File: src/rtl/seg_char_reader.sv
// Recovers 3-bit character codes from a sampled 7-segment bus. A pattern must be held stable
// for STABLE_CYCLES enabled samples before it is decoded and offered on a valid/ready output.
module seg_char_reader #(
    parameter int unsigned STABLE_CYCLES = 4
) (
    input  logic       clk,
    input  logic       rst_n,
    input  logic [6:0] seg_in,
    input  logic       seg_en,
    output logic [2:0] code_out,
    output logic       code_valid,
    input  logic       code_ready,
    output logic       err,
    output logic [7:0] err_count,
    output logic       ovr,
    input  logic       clr
);

    localparam logic [7:0] StableMax = 8'(STABLE_CYCLES);

    typedef enum logic [1:0] {
        StIdle,
        StQual,
        StLocked
    } state_e;

    // Returns {is_valid_char, code}.
    function automatic logic [3:0] decode_seg(input logic [6:0] pat);
        logic [3:0] res;
        case (pat)
            7'b1110111: res = {1'b1, 3'd0};
            7'b1100010: res = {1'b1, 3'd1};
            7'b0111001: res = {1'b1, 3'd2};
            7'b1011110: res = {1'b1, 3'd3};
            7'b0111111: res = {1'b1, 3'd4};
            7'b1110001: res = {1'b1, 3'd5};
            7'b1100100: res = {1'b1, 3'd6};
            7'b1110110: res = {1'b1, 3'd7};
            default:    res = {1'b0, 3'd0};
        endcase
        return res;
    endfunction

    // Input stage and qualification FSM
    state_e     state_q, state_d;
    logic [6:0] seg_q, seg_d;
    logic [7:0] cnt_q, cnt_d;
    logic       qual_q, qual_d;
    logic [6:0] qual_pat_q, qual_pat_d;

    // Output stage
    logic [2:0] code_q, code_d;
    logic       valid_q, valid_d;
    logic       err_q, err_d;
    logic [7:0] err_cnt_q, err_cnt_d;
    logic       ovr_q, ovr_d;

    logic       same;
    logic [3:0] decoded;
    logic       load_req;
    logic       bad_req;
    logic       consume;

    always_comb begin
        seg_d      = seg_q;
        cnt_d      = cnt_q;
        state_d    = state_q;
        qual_d     = 1'b0;
        qual_pat_d = qual_pat_q;
        same       = (seg_in == seg_q);

        if (seg_en) begin
            seg_d = seg_in;
            if (!same) begin
                cnt_d = 8'd1;
            end else if (cnt_q < StableMax) begin
                cnt_d = cnt_q + 8'd1;
            end

            if (seg_in == 7'd0) begin
                state_d = StIdle;
            end else if (state_q == StLocked && same) begin
                state_d = StLocked;
            end else if (cnt_d == StableMax) begin
                // Qualify exactly once; decoding happens on the following edge.
                state_d    = StLocked;
                qual_d     = 1'b1;
                qual_pat_d = seg_in;
            end else begin
                state_d = StQual;
            end
        end
    end

    always_comb begin
        decoded  = decode_seg(qual_pat_q);
        load_req = qual_q & decoded[3];
        bad_req  = qual_q & ~decoded[3];
        consume  = valid_q & code_ready;

        code_d    = code_q;
        valid_d   = valid_q & ~consume;
        err_d     = bad_req;
        err_cnt_d = err_cnt_q;
        ovr_d     = ovr_q;

        if (load_req && (!valid_q || consume)) begin
            code_d  = decoded[2:0];
            valid_d = 1'b1;
        end

        if (clr) begin
            err_cnt_d = 8'd0;
            ovr_d     = 1'b0;
        end else begin
            if (bad_req && err_cnt_q != 8'hFF) begin
                err_cnt_d = err_cnt_q + 8'd1;
            end
            if (load_req && valid_q && !consume) begin
                ovr_d = 1'b1;
            end
        end
    end

    always_ff @(posedge clk or negedge rst_n) begin
        if (!rst_n) begin
            state_q    <= StIdle;
            seg_q      <= 7'd0;
            cnt_q      <= 8'd0;
            qual_q     <= 1'b0;
            qual_pat_q <= 7'd0;
            code_q     <= 3'd0;
            valid_q    <= 1'b0;
            err_q      <= 1'b0;
            err_cnt_q  <= 8'd0;
            ovr_q      <= 1'b0;
        end else begin
            state_q    <= state_d;
            seg_q      <= seg_d;
            cnt_q      <= cnt_d;
            qual_q     <= qual_d;
            qual_pat_q <= qual_pat_d;
            code_q     <= code_d;
            valid_q    <= valid_d;
            err_q      <= err_d;
            err_cnt_q  <= err_cnt_d;
            ovr_q      <= ovr_d;
        end
    end

    assign code_out   = code_q;
    assign code_valid = valid_q;
    assign err        = err_q;
    assign err_count  = err_cnt_q;
    assign ovr        = ovr_q;

endmodule

File: config.mk
export PLATFORM = asap7
export DESIGN_NAME = seg_char_reader
export DESIGN_NICKNAME = d
export VERILOG_FILES = /design/src/rtl/seg_char_reader.sv
export SDC_FILE = /design/constraint.sdc
export NUM_CORES = 1
export LEC_CHECK = 0
export ABC_AREA = 1
export BUFFER_PORTS_ARGS = -buffer_cell BUFx2_ASAP7_75t_R
export CAP_MARGIN = 10
export CORE_UTILIZATION = 55
export CORNER = WC
export DETAILED_ROUTE_END_ITERATION = 6
export GPL_TIMING_DRIVEN = 0
export PLACE_DENSITY_LB_ADDON = 0.1
export SLEW_MARGIN = 20
export SYNTH_ARGS = -nofsm -noshare
export SYNTH_HDL_FRONTEND = slang
export SYNTH_SLANG_ARGS = --single-unit
File: constraint.sdc
# times in ps, capacitances in fF
create_clock -name clk -period 1317 [get_ports clk]
set_input_delay 65.85 -clock clk [delete_from_list [all_inputs] [get_ports clk]]
set_output_delay 65.85 -clock clk [all_outputs]
set_load 1 [all_outputs]
File: asap7_excerpts/config.mk
# Excerpt of asap7/config.mk
# A value set with ?= is a default, which the design's own settings replace.
export DONT_USE_CELLS          = *x1p*_ASAP7* *xp*_ASAP7*
export DONT_USE_CELLS          += SDF* ICG*
export IO_PLACER_H             ?= M4
export IO_PLACER_V             ?= M5
export PLACE_DENSITY ?= 0.60
export MIN_ROUTING_LAYER       ?= M2
export MIN_CLK_ROUTING_LAYER   ?= M4
export MAX_ROUTING_LAYER       ?= M7
File: asap7_excerpts/tech.lef
# Excerpt of asap7/lef/asap7_tech_1x_201209.lef
LAYER M1
  TYPE ROUTING ;
  DIRECTION VERTICAL ;
  PITCH 0.036 ;
  WIDTH 0.018 ;
END M1
LAYER M2
  TYPE ROUTING ;
  DIRECTION HORIZONTAL ;
  WIDTH 0.018 ;
  PITCH 0.045 0.036 ;
END M2
LAYER M3
  TYPE ROUTING ;
  DIRECTION VERTICAL ;
  PITCH 0.036 ;
  WIDTH 0.018 ;
END M3
LAYER M4
  TYPE ROUTING ;
  DIRECTION HORIZONTAL ;
  PITCH 0.048 ;
  WIDTH 0.024 ;
END M4
LAYER M5
  TYPE ROUTING ;
  DIRECTION VERTICAL ;
  PITCH 0.048 ;
  WIDTH 0.024 ;
END M5
LAYER M6
  TYPE ROUTING ;
  DIRECTION HORIZONTAL ;
  PITCH 0.064 ;
  WIDTH 0.032 ;
END M6
LAYER M7
  TYPE ROUTING ;
  DIRECTION VERTICAL ;
  PITCH 0.064 ;
  WIDTH 0.032 ;
  TYPE ROUTING ;
  DIRECTION VERTICAL ;
END M7
# Excerpt of asap7/lef/asap7sc7p5t_28_R_1x_220121a.lef
SITE asap7sc7p5t
  CLASS CORE ;
  SIZE 0.054 BY 0.270 ;
END asap7sc7p5t
File: asap7_excerpts/setRC.tcl
# Excerpt of asap7/setRC.tcl
# kohm/um and fF/um, for estimates until the routed wires are extracted.
set_layer_rc -layer M2 -resistance 4.62311E-02 -capacitance 1.84542E-01
set_layer_rc -layer M3 -resistance 3.63251E-02 -capacitance 1.53955E-01
set_layer_rc -layer M4 -resistance 2.03083E-02 -capacitance 1.89434E-01
set_layer_rc -layer M5 -resistance 1.93005E-02 -capacitance 1.71593E-01
set_layer_rc -layer M6 -resistance 1.18619E-02 -capacitance 1.76146E-01
set_layer_rc -layer M7 -resistance 1.25311E-02 -capacitance 1.47030E-01
set_wire_rc -signal -resistance 3.23151E-02 -capacitance 1.73323E-01
set_wire_rc -clock -resistance 5.13971E-02 -capacitance 1.44549E-01
File: asap7_excerpts/cells.lib
/* Excerpt of the cell library that the flow read, with its values unchanged. It holds, for a
   selection of cell families, the type with the most total area after synthesis of run 1. It also
   covers part of the worst setup path after synthesis of run 1. Delay tables are given for some
   arcs of that path, cut to the rows and columns near its slews and loads. Units and nominal
   conditions, the same in each file, are given once. Other cells, attributes and tables are
   omitted. */
/* asap7/lib/NLDM/asap7sc7p5t_AO_RVT_SS_nldm_211120.lib.gz */
library (asap7sc7p5t_AO_RVT_SS_nldm_211120) {
  delay_model : table_lookup;
  capacitive_load_unit (1,ff);
  leakage_power_unit : "1pW";
  time_unit : "1ps";
  voltage_unit : "1V";
  nom_temperature : 100;
  nom_voltage : 0.63;
  operating_conditions (PVT_0P63V_100C) {
    process : 1;
    temperature : 100;
    voltage : 0.63;
  }
  lu_table_template (delay_template_7x7_x1) {
    variable_1 : input_net_transition;
    variable_2 : total_output_net_capacitance;
  }
  cell (AOI21x1_ASAP7_75t_R) {
    area : 0.11664;
    pin (Y) {
      direction : output;
      function : "(!A1 * !B) + (!A2 * !B)";
      timing () {
        related_pin : "A2";
        timing_sense : negative_unate;
        timing_type : combinational;
        cell_rise (delay_template_7x7_x1) {
          index_1 ("20, 40");
          index_2 ("2.88, 5.76, 11.52");
          values ( \
            "32.6812, 50.951, 87.3792", \
            "37.7186, 55.9967, 92.5412" \
          );
        }
      }
    }
    pin (A1) {
      direction : input;
      capacitance : 1.02945;
      rise_capacitance : 1.02081;
      fall_capacitance : 1.02945;
    }
    pin (A2) {
      direction : input;
      capacitance : 0.885352;
      rise_capacitance : 0.885352;
      fall_capacitance : 0.883103;
    }
    pin (B) {
      direction : input;
      capacitance : 1.06635;
      rise_capacitance : 1.06635;
      fall_capacitance : 1.06424;
    }
  }
}
/* asap7/lib/NLDM/asap7sc7p5t_INVBUF_RVT_SS_nldm_220122.lib.gz */
library (asap7sc7p5t_INVBUF_RVT_SS_nldm_211120) {
  lu_table_template (delay_template_7x7_x1) {
    variable_1 : input_net_transition;
    variable_2 : total_output_net_capacitance;
  }
  cell (INVx1_ASAP7_75t_R) {
    area : 0.04374;
    leakage_power () {
      value : 707.158;
    }
    pin (Y) {
      direction : output;
      function : "!A";
    }
    pin (A) {
      direction : input;
      capacitance : 0.578766;
      rise_capacitance : 0.578766;
      fall_capacitance : 0.578112;
    }
  }
  cell (INVx2_ASAP7_75t_R) {
    area : 0.05832;
    pin (Y) {
      direction : output;
      function : "!A";
      timing () {
        related_pin : "A";
        timing_sense : negative_unate;
        timing_type : combinational;
        cell_rise (delay_template_7x7_x1) {
          index_1 ("80, 160");
          index_2 ("1.44, 2.88, 5.76");
          values ( \
            "25.2373, 34.8508, 49.1032", \
            "33.0349, 46.119, 65.9546" \
          );
        }
      }
    }
    pin (A) {
      direction : input;
      capacitance : 1.10936;
      rise_capacitance : 1.10936;
      fall_capacitance : 1.10765;
    }
  }
}
/* asap7/lib/NLDM/asap7sc7p5t_OA_RVT_SS_nldm_211120.lib.gz */
library (asap7sc7p5t_OA_RVT_SS_nldm_211120) {
  cell (OAI21x1_ASAP7_75t_R) {
    area : 0.11664;
    leakage_power () {
      value : 1909.21;
    }
    pin (Y) {
      direction : output;
      function : "(!A1 * !A2) + (!B)";
    }
    pin (A1) {
      direction : input;
      capacitance : 1.02824;
      rise_capacitance : 1.02824;
      fall_capacitance : 1.01848;
    }
    pin (A2) {
      direction : input;
      capacitance : 0.874367;
      rise_capacitance : 0.874367;
      fall_capacitance : 0.872499;
    }
    pin (B) {
      direction : input;
      capacitance : 1.16756;
      rise_capacitance : 1.16664;
      fall_capacitance : 1.16756;
    }
  }
}
/* asap7/lib/NLDM/asap7sc7p5t_SEQ_RVT_SS_nldm_220123.lib */
library (asap7sc7p5t_SEQ_RVT_SS_nldm_220123) {
  lu_table_template (delay_template_7x7) {
    variable_1 : input_net_transition;
    variable_2 : total_output_net_capacitance;
  }
  cell (DFFASRHQNx1_ASAP7_75t_R) {
    area : 0.37908;
    leakage_power () {
      value : 4004.39;
    }
    pin (QN) {
      direction : output;
      function : "IQN";
      timing () {
        related_pin : "CLK";
        timing_sense : non_unate;
        timing_type : rising_edge;
        cell_fall (delay_template_7x7) {
          index_1 ("5, 10");
          index_2 ("1.44, 2.88, 5.76");
          values ( \
            "89.6984, 103.894, 124.444", \
            "91.5516, 105.75, 126.286" \
          );
        }
      }
    }
    pin (CLK) {
      direction : input;
      capacitance : 0.433982;
      rise_capacitance : 0.433982;
      fall_capacitance : 0.433396;
    }
    pin (D) {
      direction : input;
      capacitance : 0.527811;
      rise_capacitance : 0.527811;
      fall_capacitance : 0.521693;
    }
    pin (RESETN) {
      direction : input;
      capacitance : 0.704025;
      rise_capacitance : 0.704025;
      fall_capacitance : 0.701066;
    }
    pin (SETN) {
      direction : input;
      capacitance : 1.02641;
      rise_capacitance : 1.02641;
      fall_capacitance : 1.0259;
    }
    ff (IQN,IQNN) {
      clear : "!SETN";
      clocked_on : "CLK";
      next_state : "!D";
      preset : "!RESETN";
    }
  }
}
/* asap7/lib/NLDM/asap7sc7p5t_SIMPLE_RVT_SS_nldm_211120.lib.gz */
library (asap7sc7p5t_SIMPLE_RVT_SS_nldm_211120) {
  lu_table_template (delay_template_7x7_x1) {
    variable_1 : input_net_transition;
    variable_2 : total_output_net_capacitance;
  }
  cell (NAND2x1_ASAP7_75t_R) {
    area : 0.08748;
    leakage_power () {
      value : 1019.9;
    }
    pin (Y) {
      direction : output;
      function : "(!A) + (!B)";
      timing () {
        related_pin : "B";
        timing_sense : negative_unate;
        timing_type : combinational;
        cell_rise (delay_template_7x7_x1) {
          index_1 ("10, 20, 40");
          index_2 ("0.72, 1.44, 2.88");
          values ( \
            "13.9611, 18.9133, 28.3629", \
            "17.548, 22.3197, 31.8669", \
            "23.1055, 29.3877, 39.2225" \
          );
        }
      }
    }
    pin (A) {
      direction : input;
      capacitance : 0.924899;
      rise_capacitance : 0.924899;
      fall_capacitance : 0.89242;
    }
    pin (B) {
      direction : input;
      capacitance : 0.924444;
      rise_capacitance : 0.924352;
      fall_capacitance : 0.924444;
    }
  }
  cell (NAND2x2_ASAP7_75t_R) {
    area : 0.1458;
    pin (Y) {
      direction : output;
      function : "(!A) + (!B)";
      timing () {
        related_pin : "A";
        timing_sense : negative_unate;
        timing_type : combinational;
        cell_rise (delay_template_7x7_x1) {
          index_1 ("10, 20, 40");
          index_2 ("1.44, 2.88, 5.76");
          values ( \
            "16.5753, 21.4107, 30.8339", \
            "20.1572, 24.9434, 34.3372", \
            "26.9107, 32.4294, 42.0363" \
          );
        }
      }
    }
    pin (A) {
      direction : input;
      capacitance : 1.79122;
      rise_capacitance : 1.79122;
      fall_capacitance : 1.73033;
    }
    pin (B) {
      direction : input;
      capacitance : 1.91095;
      rise_capacitance : 1.91095;
      fall_capacitance : 1.90864;
    }
  }
  cell (NOR2x1_ASAP7_75t_R) {
    area : 0.08748;
    leakage_power () {
      value : 1352.53;
    }
    pin (Y) {
      direction : output;
      function : "(!A * !B)";
    }
    pin (A) {
      direction : input;
      capacitance : 0.940205;
      rise_capacitance : 0.913092;
      fall_capacitance : 0.940205;
    }
    pin (B) {
      direction : input;
      capacitance : 0.955654;
      rise_capacitance : 0.955654;
      fall_capacitance : 0.953931;
    }
  }
  cell (NOR2x2_ASAP7_75t_R) {
    area : 0.1458;
    pin (Y) {
      direction : output;
      function : "(!A * !B)";
      timing () {
        related_pin : "B";
        timing_sense : negative_unate;
        timing_type : combinational;
        cell_fall (delay_template_7x7_x1) {
          index_1 ("20, 40, 80");
          index_2 ("1.44, 2.88");
          values ( \
            "15.6109, 19.4243", \
            "20.764, 25.9905", \
            "28.0662, 35.3628" \
          );
        }
      }
    }
    pin (A) {
      direction : input;
      capacitance : 1.81013;
      rise_capacitance : 1.75854;
      fall_capacitance : 1.81013;
    }
    pin (B) {
      direction : input;
      capacitance : 1.92722;
      rise_capacitance : 1.92722;
      fall_capacitance : 1.9247;
    }
  }
}
Use of the excerpt's cells after synthesis of run 1
Cells by type
  DFFASRHQNx1: count 39, area 14.784 um2
  NAND2x1: count 39, area 3.412 um2
  NOR2x1: count 38, area 3.324 um2
  NAND2x2: count 12, area 1.750 um2
  NOR2x2: count 11, area 1.604 um2
  OAI21x1: count 10, area 1.166 um2
  INVx1: count 26, area 1.137 um2
  INVx2: count 9, area 0.525 um2
  AOI21x1: count 2, area 0.233 um2
  other types (24): count 71, area 9.244 um2
  all cells: count 257, area 37.179 um2

Worst setup path after synthesis of run 1, arc by arc
OpenSTA, ideal clock, no wires.
Start of the path
  kind: reg-to-reg
  clock arrival at the launching flip-flop: 0.0 ps
Arcs
  DFFASRHQNx1: timing arc CLK to QN, edge in and out rise to fall, input transition 0.0 ps, load 5.69 fF, cell delay 122.1 ps, output arrival 122.1 ps
  INVx2: timing arc A to Y, edge in and out fall to rise, input transition 86.3 ps, load 0.92 fF, cell delay 22.3 ps, output arrival 144.4 ps
  NAND2x1: timing arc B to Y, edge in and out rise to fall, input transition 28.0 ps, load 1.89 fF, cell delay 21.7 ps, output arrival 166.1 ps
  NOR2x1: timing arc B to Y, edge in and out fall to rise, input transition 34.4 ps, load 0.92 fF, cell delay 21.1 ps, output arrival 187.2 ps
  NAND2x1: timing arc B to Y, edge in and out rise to fall, input transition 26.6 ps, load 2.23 fF, cell delay 22.9 ps, output arrival 210.0 ps
  NAND2x2: timing arc A to Y, edge in and out fall to rise, input transition 31.7 ps, load 1.76 fF, cell delay 25.3 ps, output arrival 235.3 ps
  NOR2x2: timing arc A to Y, edge in and out rise to fall, input transition 27.3 ps, load 3.43 fF, cell delay 25.1 ps, output arrival 260.3 ps
  NAND2x2: timing arc A to Y, edge in and out fall to rise, input transition 27.5 ps, load 4.94 fF, cell delay 34.5 ps, output arrival 294.9 ps
  NOR2x2: timing arc B to Y, edge in and out rise to fall, input transition 47.3 ps, load 1.95 fF, cell delay 24.1 ps, output arrival 319.0 ps
  AOI21x1: timing arc A2 to Y, edge in and out fall to rise, input transition 27.4 ps, load 5.55 fF, cell delay 51.5 ps, output arrival 370.4 ps
  NAND2x1: timing arc B to Y, edge in and out rise to fall, input transition 89.2 ps, load 0.92 fF, cell delay 25.3 ps, output arrival 395.7 ps
  NAND2x1: timing arc B to Y, edge in and out fall to rise, input transition 29.9 ps, load 0.53 fF, cell delay 18.8 ps, output arrival 414.6 ps
At the end point
  arrival time: 414.6 ps
  data required time: 1280.3 ps
  path slack: 865.7 ps

==> results.yml, run 1 <==
synthesis:
  syn_avg_cell_area_um2: 0.145
  synth-xor-area-share_pct: 5.84
  seq_area_frac_synth_pct: 39.8
  yosysWarnings: 1
  synth_comb_area_leader: "simple AND/OR/NAND/NOR gates"
  netlist_instances: 257
  netlist-cell-type-count: 33
  syn_area_um2: 37.2
  synth_compound_area_share_pct: 8.98
  yosys_register_bits: 39
  ys_top_cells_by_area: "DFFASRHQNx1, NAND2x1, NOR2x1"
  ys_top_cells_by_count: "DFFASRHQNx1, NAND2x1, NOR2x1, INVx1, NAND3x1"
  synth_fa_ha_area_share_pct: 0
  synth-simple-area-share_pct: 39.2
  synth_top_area_cell: "DFFASRHQNx1"
  ys.flop_type: "DFFASRHQNx1"
  yosys.area.top_type_share_pct: 39.8
  ys_async_sr_fraction_pct: 100
floorplanning:
  die_h_um: 10.2
  die-area_um2: 104
  pin_count: 26
  initial_core_util_pct: 56.3
  row_count: 30
  core_area_um2: 66.0
  die-width_um: 10.2
sta:
  fin_hold_ws_ps: 4.42
  finalSetupViolations: 0
  layout_min_cycle_time_ps: 490
  fin_crit_sh_pct: 37.2
  hold_viol_final: 0
  clock.fmax_mhz: 2040
  skew_ps: 7.97
  setup_tns_ps: 0
  relSlewSlack_pct: 65.0
  tightest_slew_ps: 112
  slew_viol_final: 0
  grt_setup_unrepaired: "no"
power_and_ir_drop:
  p_int_uw: 28.2
  swShare_pct: 31.0
  clock_power_share_pct: 36.1
  p_switching_uw: 12.9
  ir_worst_vdd_mv: 0.347
  p_comb_share_pct: 15.9
  p_leak_uw: 0.462
  powerDensity_nw_per_um2: 958
  power_frac_seq_pct: 47.9
finish:
  multi_input_area_um2: 20.1
  fin_util_pct: 65.7
  fill_cells: 374
  nets: 340
  num_antenna_cells: 0
  layout-drive-gt1-share_pct: 30.1
  regArea_um2: 14.8
  synthToLayoutAreaGrowth_pct: 16.7
place:
  gp_congestion: 0.546
  port_buffers: 23
  dpl.hpwl_um: 407
detailed_routing:
  wl_per_cell_um: 1.26
  drt-pass1-iter-count: 3
  vias_per_cell: 5.48
  wl_um: 490
  drc_errors: 0
  drt-initial-drc-count: 25
  ant_nets: 0
  via_count: 2133
clocking:
  cts.sinks: 39
  htree_levels: 2
  cts.path.max_buffers: 2
  insertion_delay_ps: 78
  numCtsBuffers: 5
  cts_tree: "done"
  cts_root_buffer: "BUFx2"
  clk_pin_slew_ps: 54
run:
  cap_violations: 0
global_route:
  grt_max_degree: 17
  grt_usage_pct: 6.72
  grt_pass1_wl_um: 902
  grt_remaining_overflow: 0
  grt_pass1_vias: 2167
hold_path:
  min_path_type: "input pin to async pin"
worst_setup_path:
  crit_required_ps: 1365
  critical_path.top_delay_family: "simple AND/OR/NAND/NOR gates"
  startpoint_type: "register"
  criticalPathCategory: "register to register"
  cpMostUsedCell: "NAND2x1"
  cp-end-kind: "register"
  crit_chain: "INVx2, NAND2x1, NOR2x1, NAND2x1, NAND2x2, NOR2x2, NAND2x2, NOR2x2, AOI21x1, NAND2x1, NAND2x1"
  slowest_stage: "DFFASRHQNx1"
  cpPeakStageDelay_ps: 143
  critPathBufInv: 1
  crit_fanout: 6
  cp.arrival_ps: 538
status:
  status: "finished, final reports clean"
[power groups by stage]
stage | combinational, uW | clock [uW] | sequential, uW
after floorplan | 4.76 | 0 | 20.5
final | 6.62 | 15.0 | 19.9
after detailed placement | 6.60 | 0 | 20.6
after global placement | 6.31 | 0 | 20.6
after CTS | 6.66 | 15.5 | 19.9
after global routing | 7.03 | 16.2 | 20.0
[flip-flops by register name, indices dropped and copies added (netlist names)]
signal and count:
qual_pat_q 7, cnt_q 8, ovr 1, qual_q 1
code_valid 1, seg_q 7, err_count 8, err 1
state_q 2, code_out 3
[final cells by class]
| class | instances | area share [%] |
|---|---|---|
| inverter | 37 | 4.20 |
| multi-input combinational | 175 | 46.3 |
| sequential | 39 | 34.1 |
| tap | 60 | 4.03 |
| buffer | 5 | 1.01 |
| timing repair buffer | 26 | 4.84 |
| clock buffer | 8 | 1.65 |
| tie | 39 | 3.93 |
[cell usage in the layout (no fill, tap or decap), types with 10 or more instances in the layout]
cell type / n
NAND3x1: 13
NAND2x2: 12
OAI21x1: 10
AO21x1: 11
NAND2x1: 39
TIEHIx1: 39
NOR2x1: 38
BUFx2: 35
NOR2x2: 11
INVx1: 26
DFFASRHQNx1: 39
[path summary, 6_finish.rpt]
| path | startpoint | endpoint | slack, ps | depth (start not counted) |
|---|---|---|---|---|
| max | qual_pat_q[0] | err_count[4] | 827 | 11 |
| min | rst_n | code_out[0] | 4 | 2 |
| max reg2reg | qual_pat_q[0] | err_count[4] | 827 | 11 |
| min reg2reg | state_q[1] | state_q[1] | 81 | 1 |
| max in group asynchronous | rst_n | err_count[4] | 1212 | 3 |
| min in group clk | seg_en | state_q[1] | 24 | 3 |
[per-stage QoR]
step	instances	instance area (um^2)	power [uW]	worst slack (ps)
finish	389	43.4	41.6	827
global route	389	43.4	43.2	802
global placement	378	42.3	26.9	838
CTS	389	43.4	42.1	823
floorplan	295	38.8	25.3	866
detailed placement	380	42.6	27.2	834
[metal layers]
layer	track usage (%)	wire (um)
M6	0	0
M2	14.0	182
M4	2.36	30
M3	14.3	260
M5	2.00	16
M7	0	0
[timing repair]
item / in CTS / in global routing
setup endpoints to repair: 0 / 0
setup buffers: 0 / 0
hold buffers: 1 / 0
resized for setup: 0 / 0
hold endpoints to repair: 10 / 0
[cell families after synthesis]
family | Yosys count
buffers and inverters | 42
other | 1
DFF | 39
xor gates and xnor gates | 13
AOI/OAI and AO/OA | 31
and+or+nand+nor | 131
(Power assumes the default switching activity.)
==> run 2: changes to the inputs <==
--- a/config.mk
+++ b/config.mk
@@ -8,7 +8,7 @@
 export ABC_AREA = 1
 export BUFFER_PORTS_ARGS = -buffer_cell BUFx2_ASAP7_75t_R
 export CAP_MARGIN = 10
-export CORE_UTILIZATION = 55
+export CORE_UTILIZATION = 54
 export CORNER = WC
 export DETAILED_ROUTE_END_ITERATION = 6
 export GPL_TIMING_DRIVEN = 0
==> constraint.sdc (replaced) <==
# times in ps, capacitances in fF
create_clock -name clk -period 437 [get_ports clk]
set_input_delay 21.85 -clock clk [delete_from_list [all_inputs] [get_ports clk]]
set_output_delay 21.85 -clock clk [all_outputs]
set_load 1 [all_outputs]
==> run 2 against run 1 <==
  * The flow now finishes with violations (setup timing)
  * Register-to-register slack got worse by 840 ps
  * Critical path type unchanged
  * Count of clock-buffer cells in the layout unchanged
  * Non-clock buffer count grew 57
  * Setup slack lost 840 ps
  * Power increased to 3.1 times the previous value
  * Sequential power increased to 3.0 times the previous value
  * Cell count is 15% higher
  * Cell area increased by 11%
  * Combinational power grew to 3.6 times the previous value
  * Critical endpoint unchanged
  * Sequential cell count unchanged
  * Via count grew 8.5%
==> results.yml, run 2 (synthesis results as in run 1) <==
status:
  status: "complete, but fails checks"
  violations: "setup timing"
sta:
  skew_ps: 7.84
  slew_viol_final: 0
  finalSetupViolations: 9
  clock.fmax_mhz: 2230
  relSlewSlack_pct: 69.3
  setup_tns_ps: -57.9
  grt_setup_unrepaired: "yes"
  hold_viol_final: 0
  fin_crit_sh_pct: 102
  fin_hold_ws_ps: 4.41
  setup_slack_ps: -10.6
  tightest_slew_ps: 98.2
  layout_min_cycle_time_ps: 448
worst_setup_path:
  cp-end-kind: "register"
  criticalPathCategory: "register to register"
  r2r_cells: 11
  startpoint_type: "register"
  crit_chain: "BUFx3, NAND2x1, NOR2x1, NAND2x1, NAND2x2, NOR2x2, NAND3x1, OAI21x1, BUFx6f, NAND2x1, NAND2x1"
  slowest_stage: "DFFASRHQNx1"
  crit_fanout: 6
  r2r_start: "qual_pat_q[2]"
  cp.depth: 11
  cpPeakStageDelay_ps: 127
  cpMostUsedCell: "NAND2x1"
  reg2reg_slack_ps: -11
  endpoint: "err_count[4]"
  critPathBufInv: 2
  r2r_end: "err_count[4]"
  cp.arrival_ps: 500
  critical_path.top_delay_family: "simple AND/OR/NAND/NOR gates"
  crit_start: "qual_pat_q[2]"
  crit_required_ps: 489
finish:
  synthToLayoutAreaGrowth_pct: 29.9
  num_antenna_cells: 0
  final_common_cell: "BUFx2"
  layout-drive-gt1-share_pct: 41.5
  multi_input_area_um2: 20.2
  fill_cells: 356
  regArea_um2: 14.8
  layout_common_cells: "BUFx2, DFFASRHQNx1, TIEHIx1"
  nets: 397
floorplanning:
  core_area_um2: 66.9
  die-area_um2: 106
  initial_core_util_pct: 55.6
  pin_count: 26
  die_h_um: 10.3
  row_count: 30
  die-width_um: 10.3
global_route:
  grt_remaining_overflow: 0
  grt_usage_pct: 6.56
  grt_max_degree: 17
  grt_pass1_wl_um: 940
  grt_pass1_vias: 2324
clocking:
  insertion_delay_ps: 78
  clk_pin_slew_ps: 53
  cts_tree: "done"
  cts.path.max_buffers: 2
  cts_root_buffer: "BUFx2"
  htree_levels: 2
  cts.sinks: 39
  numCtsBuffers: 5
detailed_routing:
  drt-initial-drc-count: 20
  ant_nets: 0
  via_count: 2315
  wl_per_cell_um: 1.17
  drt-pass1-iter-count: 2
  drc_errors: 0
  wl_um: 522
  vias_per_cell: 5.19
power_and_ir_drop:
  ir_worst_vdd_mv: 1.04
  power_uw: 129
  p_leak_uw: 0.582
  powerDensity_nw_per_um2: 2670
place:
  gp_congestion: 0.536
  port_buffers: 23
  dpl.hpwl_um: 392
run:
  cap_violations: 0
hold_path:
  min_path_type: "input pin to register"
## run 2: cell count changes in the layout (fill, tap and decap cells not counted), sizes merged
| cell | delta |
|---|---|
| BUF | +57 |
## run 2: worst min-delay path by stage
stage,from,endpoint,slack (ps),cells after the start
after global placement,seg_in[5],seg_q[5],71,2
after global routing,seg_in[0],seg_q[0],-0.06,3
after floorplan,rst_n,cnt_q[0],-6,0
final,seg_in[6],seg_q[6],4,3
after detailed placement,rst_n,cnt_q[6],37,1
after CTS,seg_in[1],seg_q[1],0.2,3
## run 2: per-stage QoR
| step | instance area (um^2) | setup slack [ps] | std cells | util [%] |
|---|---|---|---|---|
| after global routing | 48.3 | -29.9 | 446 | 72.2 |
| final | 48.3 | -10.6 | 446 | 72.2 |
| after global placement | 42.3 | -40.2 | 378 | 63.3 |
| after detailed placement | 42.7 | -42.6 | 380 | 63.8 |
| after floorplan | 38.9 | -12.6 | 295 | - |
| after CTS | 47.7 | -7.89 | 439 | 71.3 |
## run 2: where the power goes
group          switching [uW]  leakage [uW]  internal (uW)
sequential               1.52        0.0888           57.9
clock                    25.3        0.0108           20.1
combinational            13.1         0.482           10.4
## run 2: area by class of cell
cell class              count  area share, %
clock buffers               8           1.48
repair buffers             83           14.2
inverters                  37           3.83
multi-input cells         175           41.8
well taps                  60           3.62
plain buffers               5          0.906
tie cells                  39           3.53
flip-flops and latches     39           30.6
## run 2: metal layers
layer	up-vias	wire, um	GRT usage (%)
M2	1245	205	13.9
M5	0	12	1.95
M7	-	0	0
M6	0	0	0
M1	995	-	-
M3	59	276	13.9
M4	16	27	2.17
## run 2: worst min-delay path: cells and delay by family
kind / cells / cell delay [ps]
buffers and inverters: 2 / 58
AOI/OAI and AO/OA: 1 / 34
## run 2: what timing repair did
action,4_1_cts,5_1_grt
setup buffers,36,6
hold buffers,15,1
pin swaps,10,9
setup endpoints to repair,16,19
endpoints found under the hold margin,34,1
resized for setup,2,1
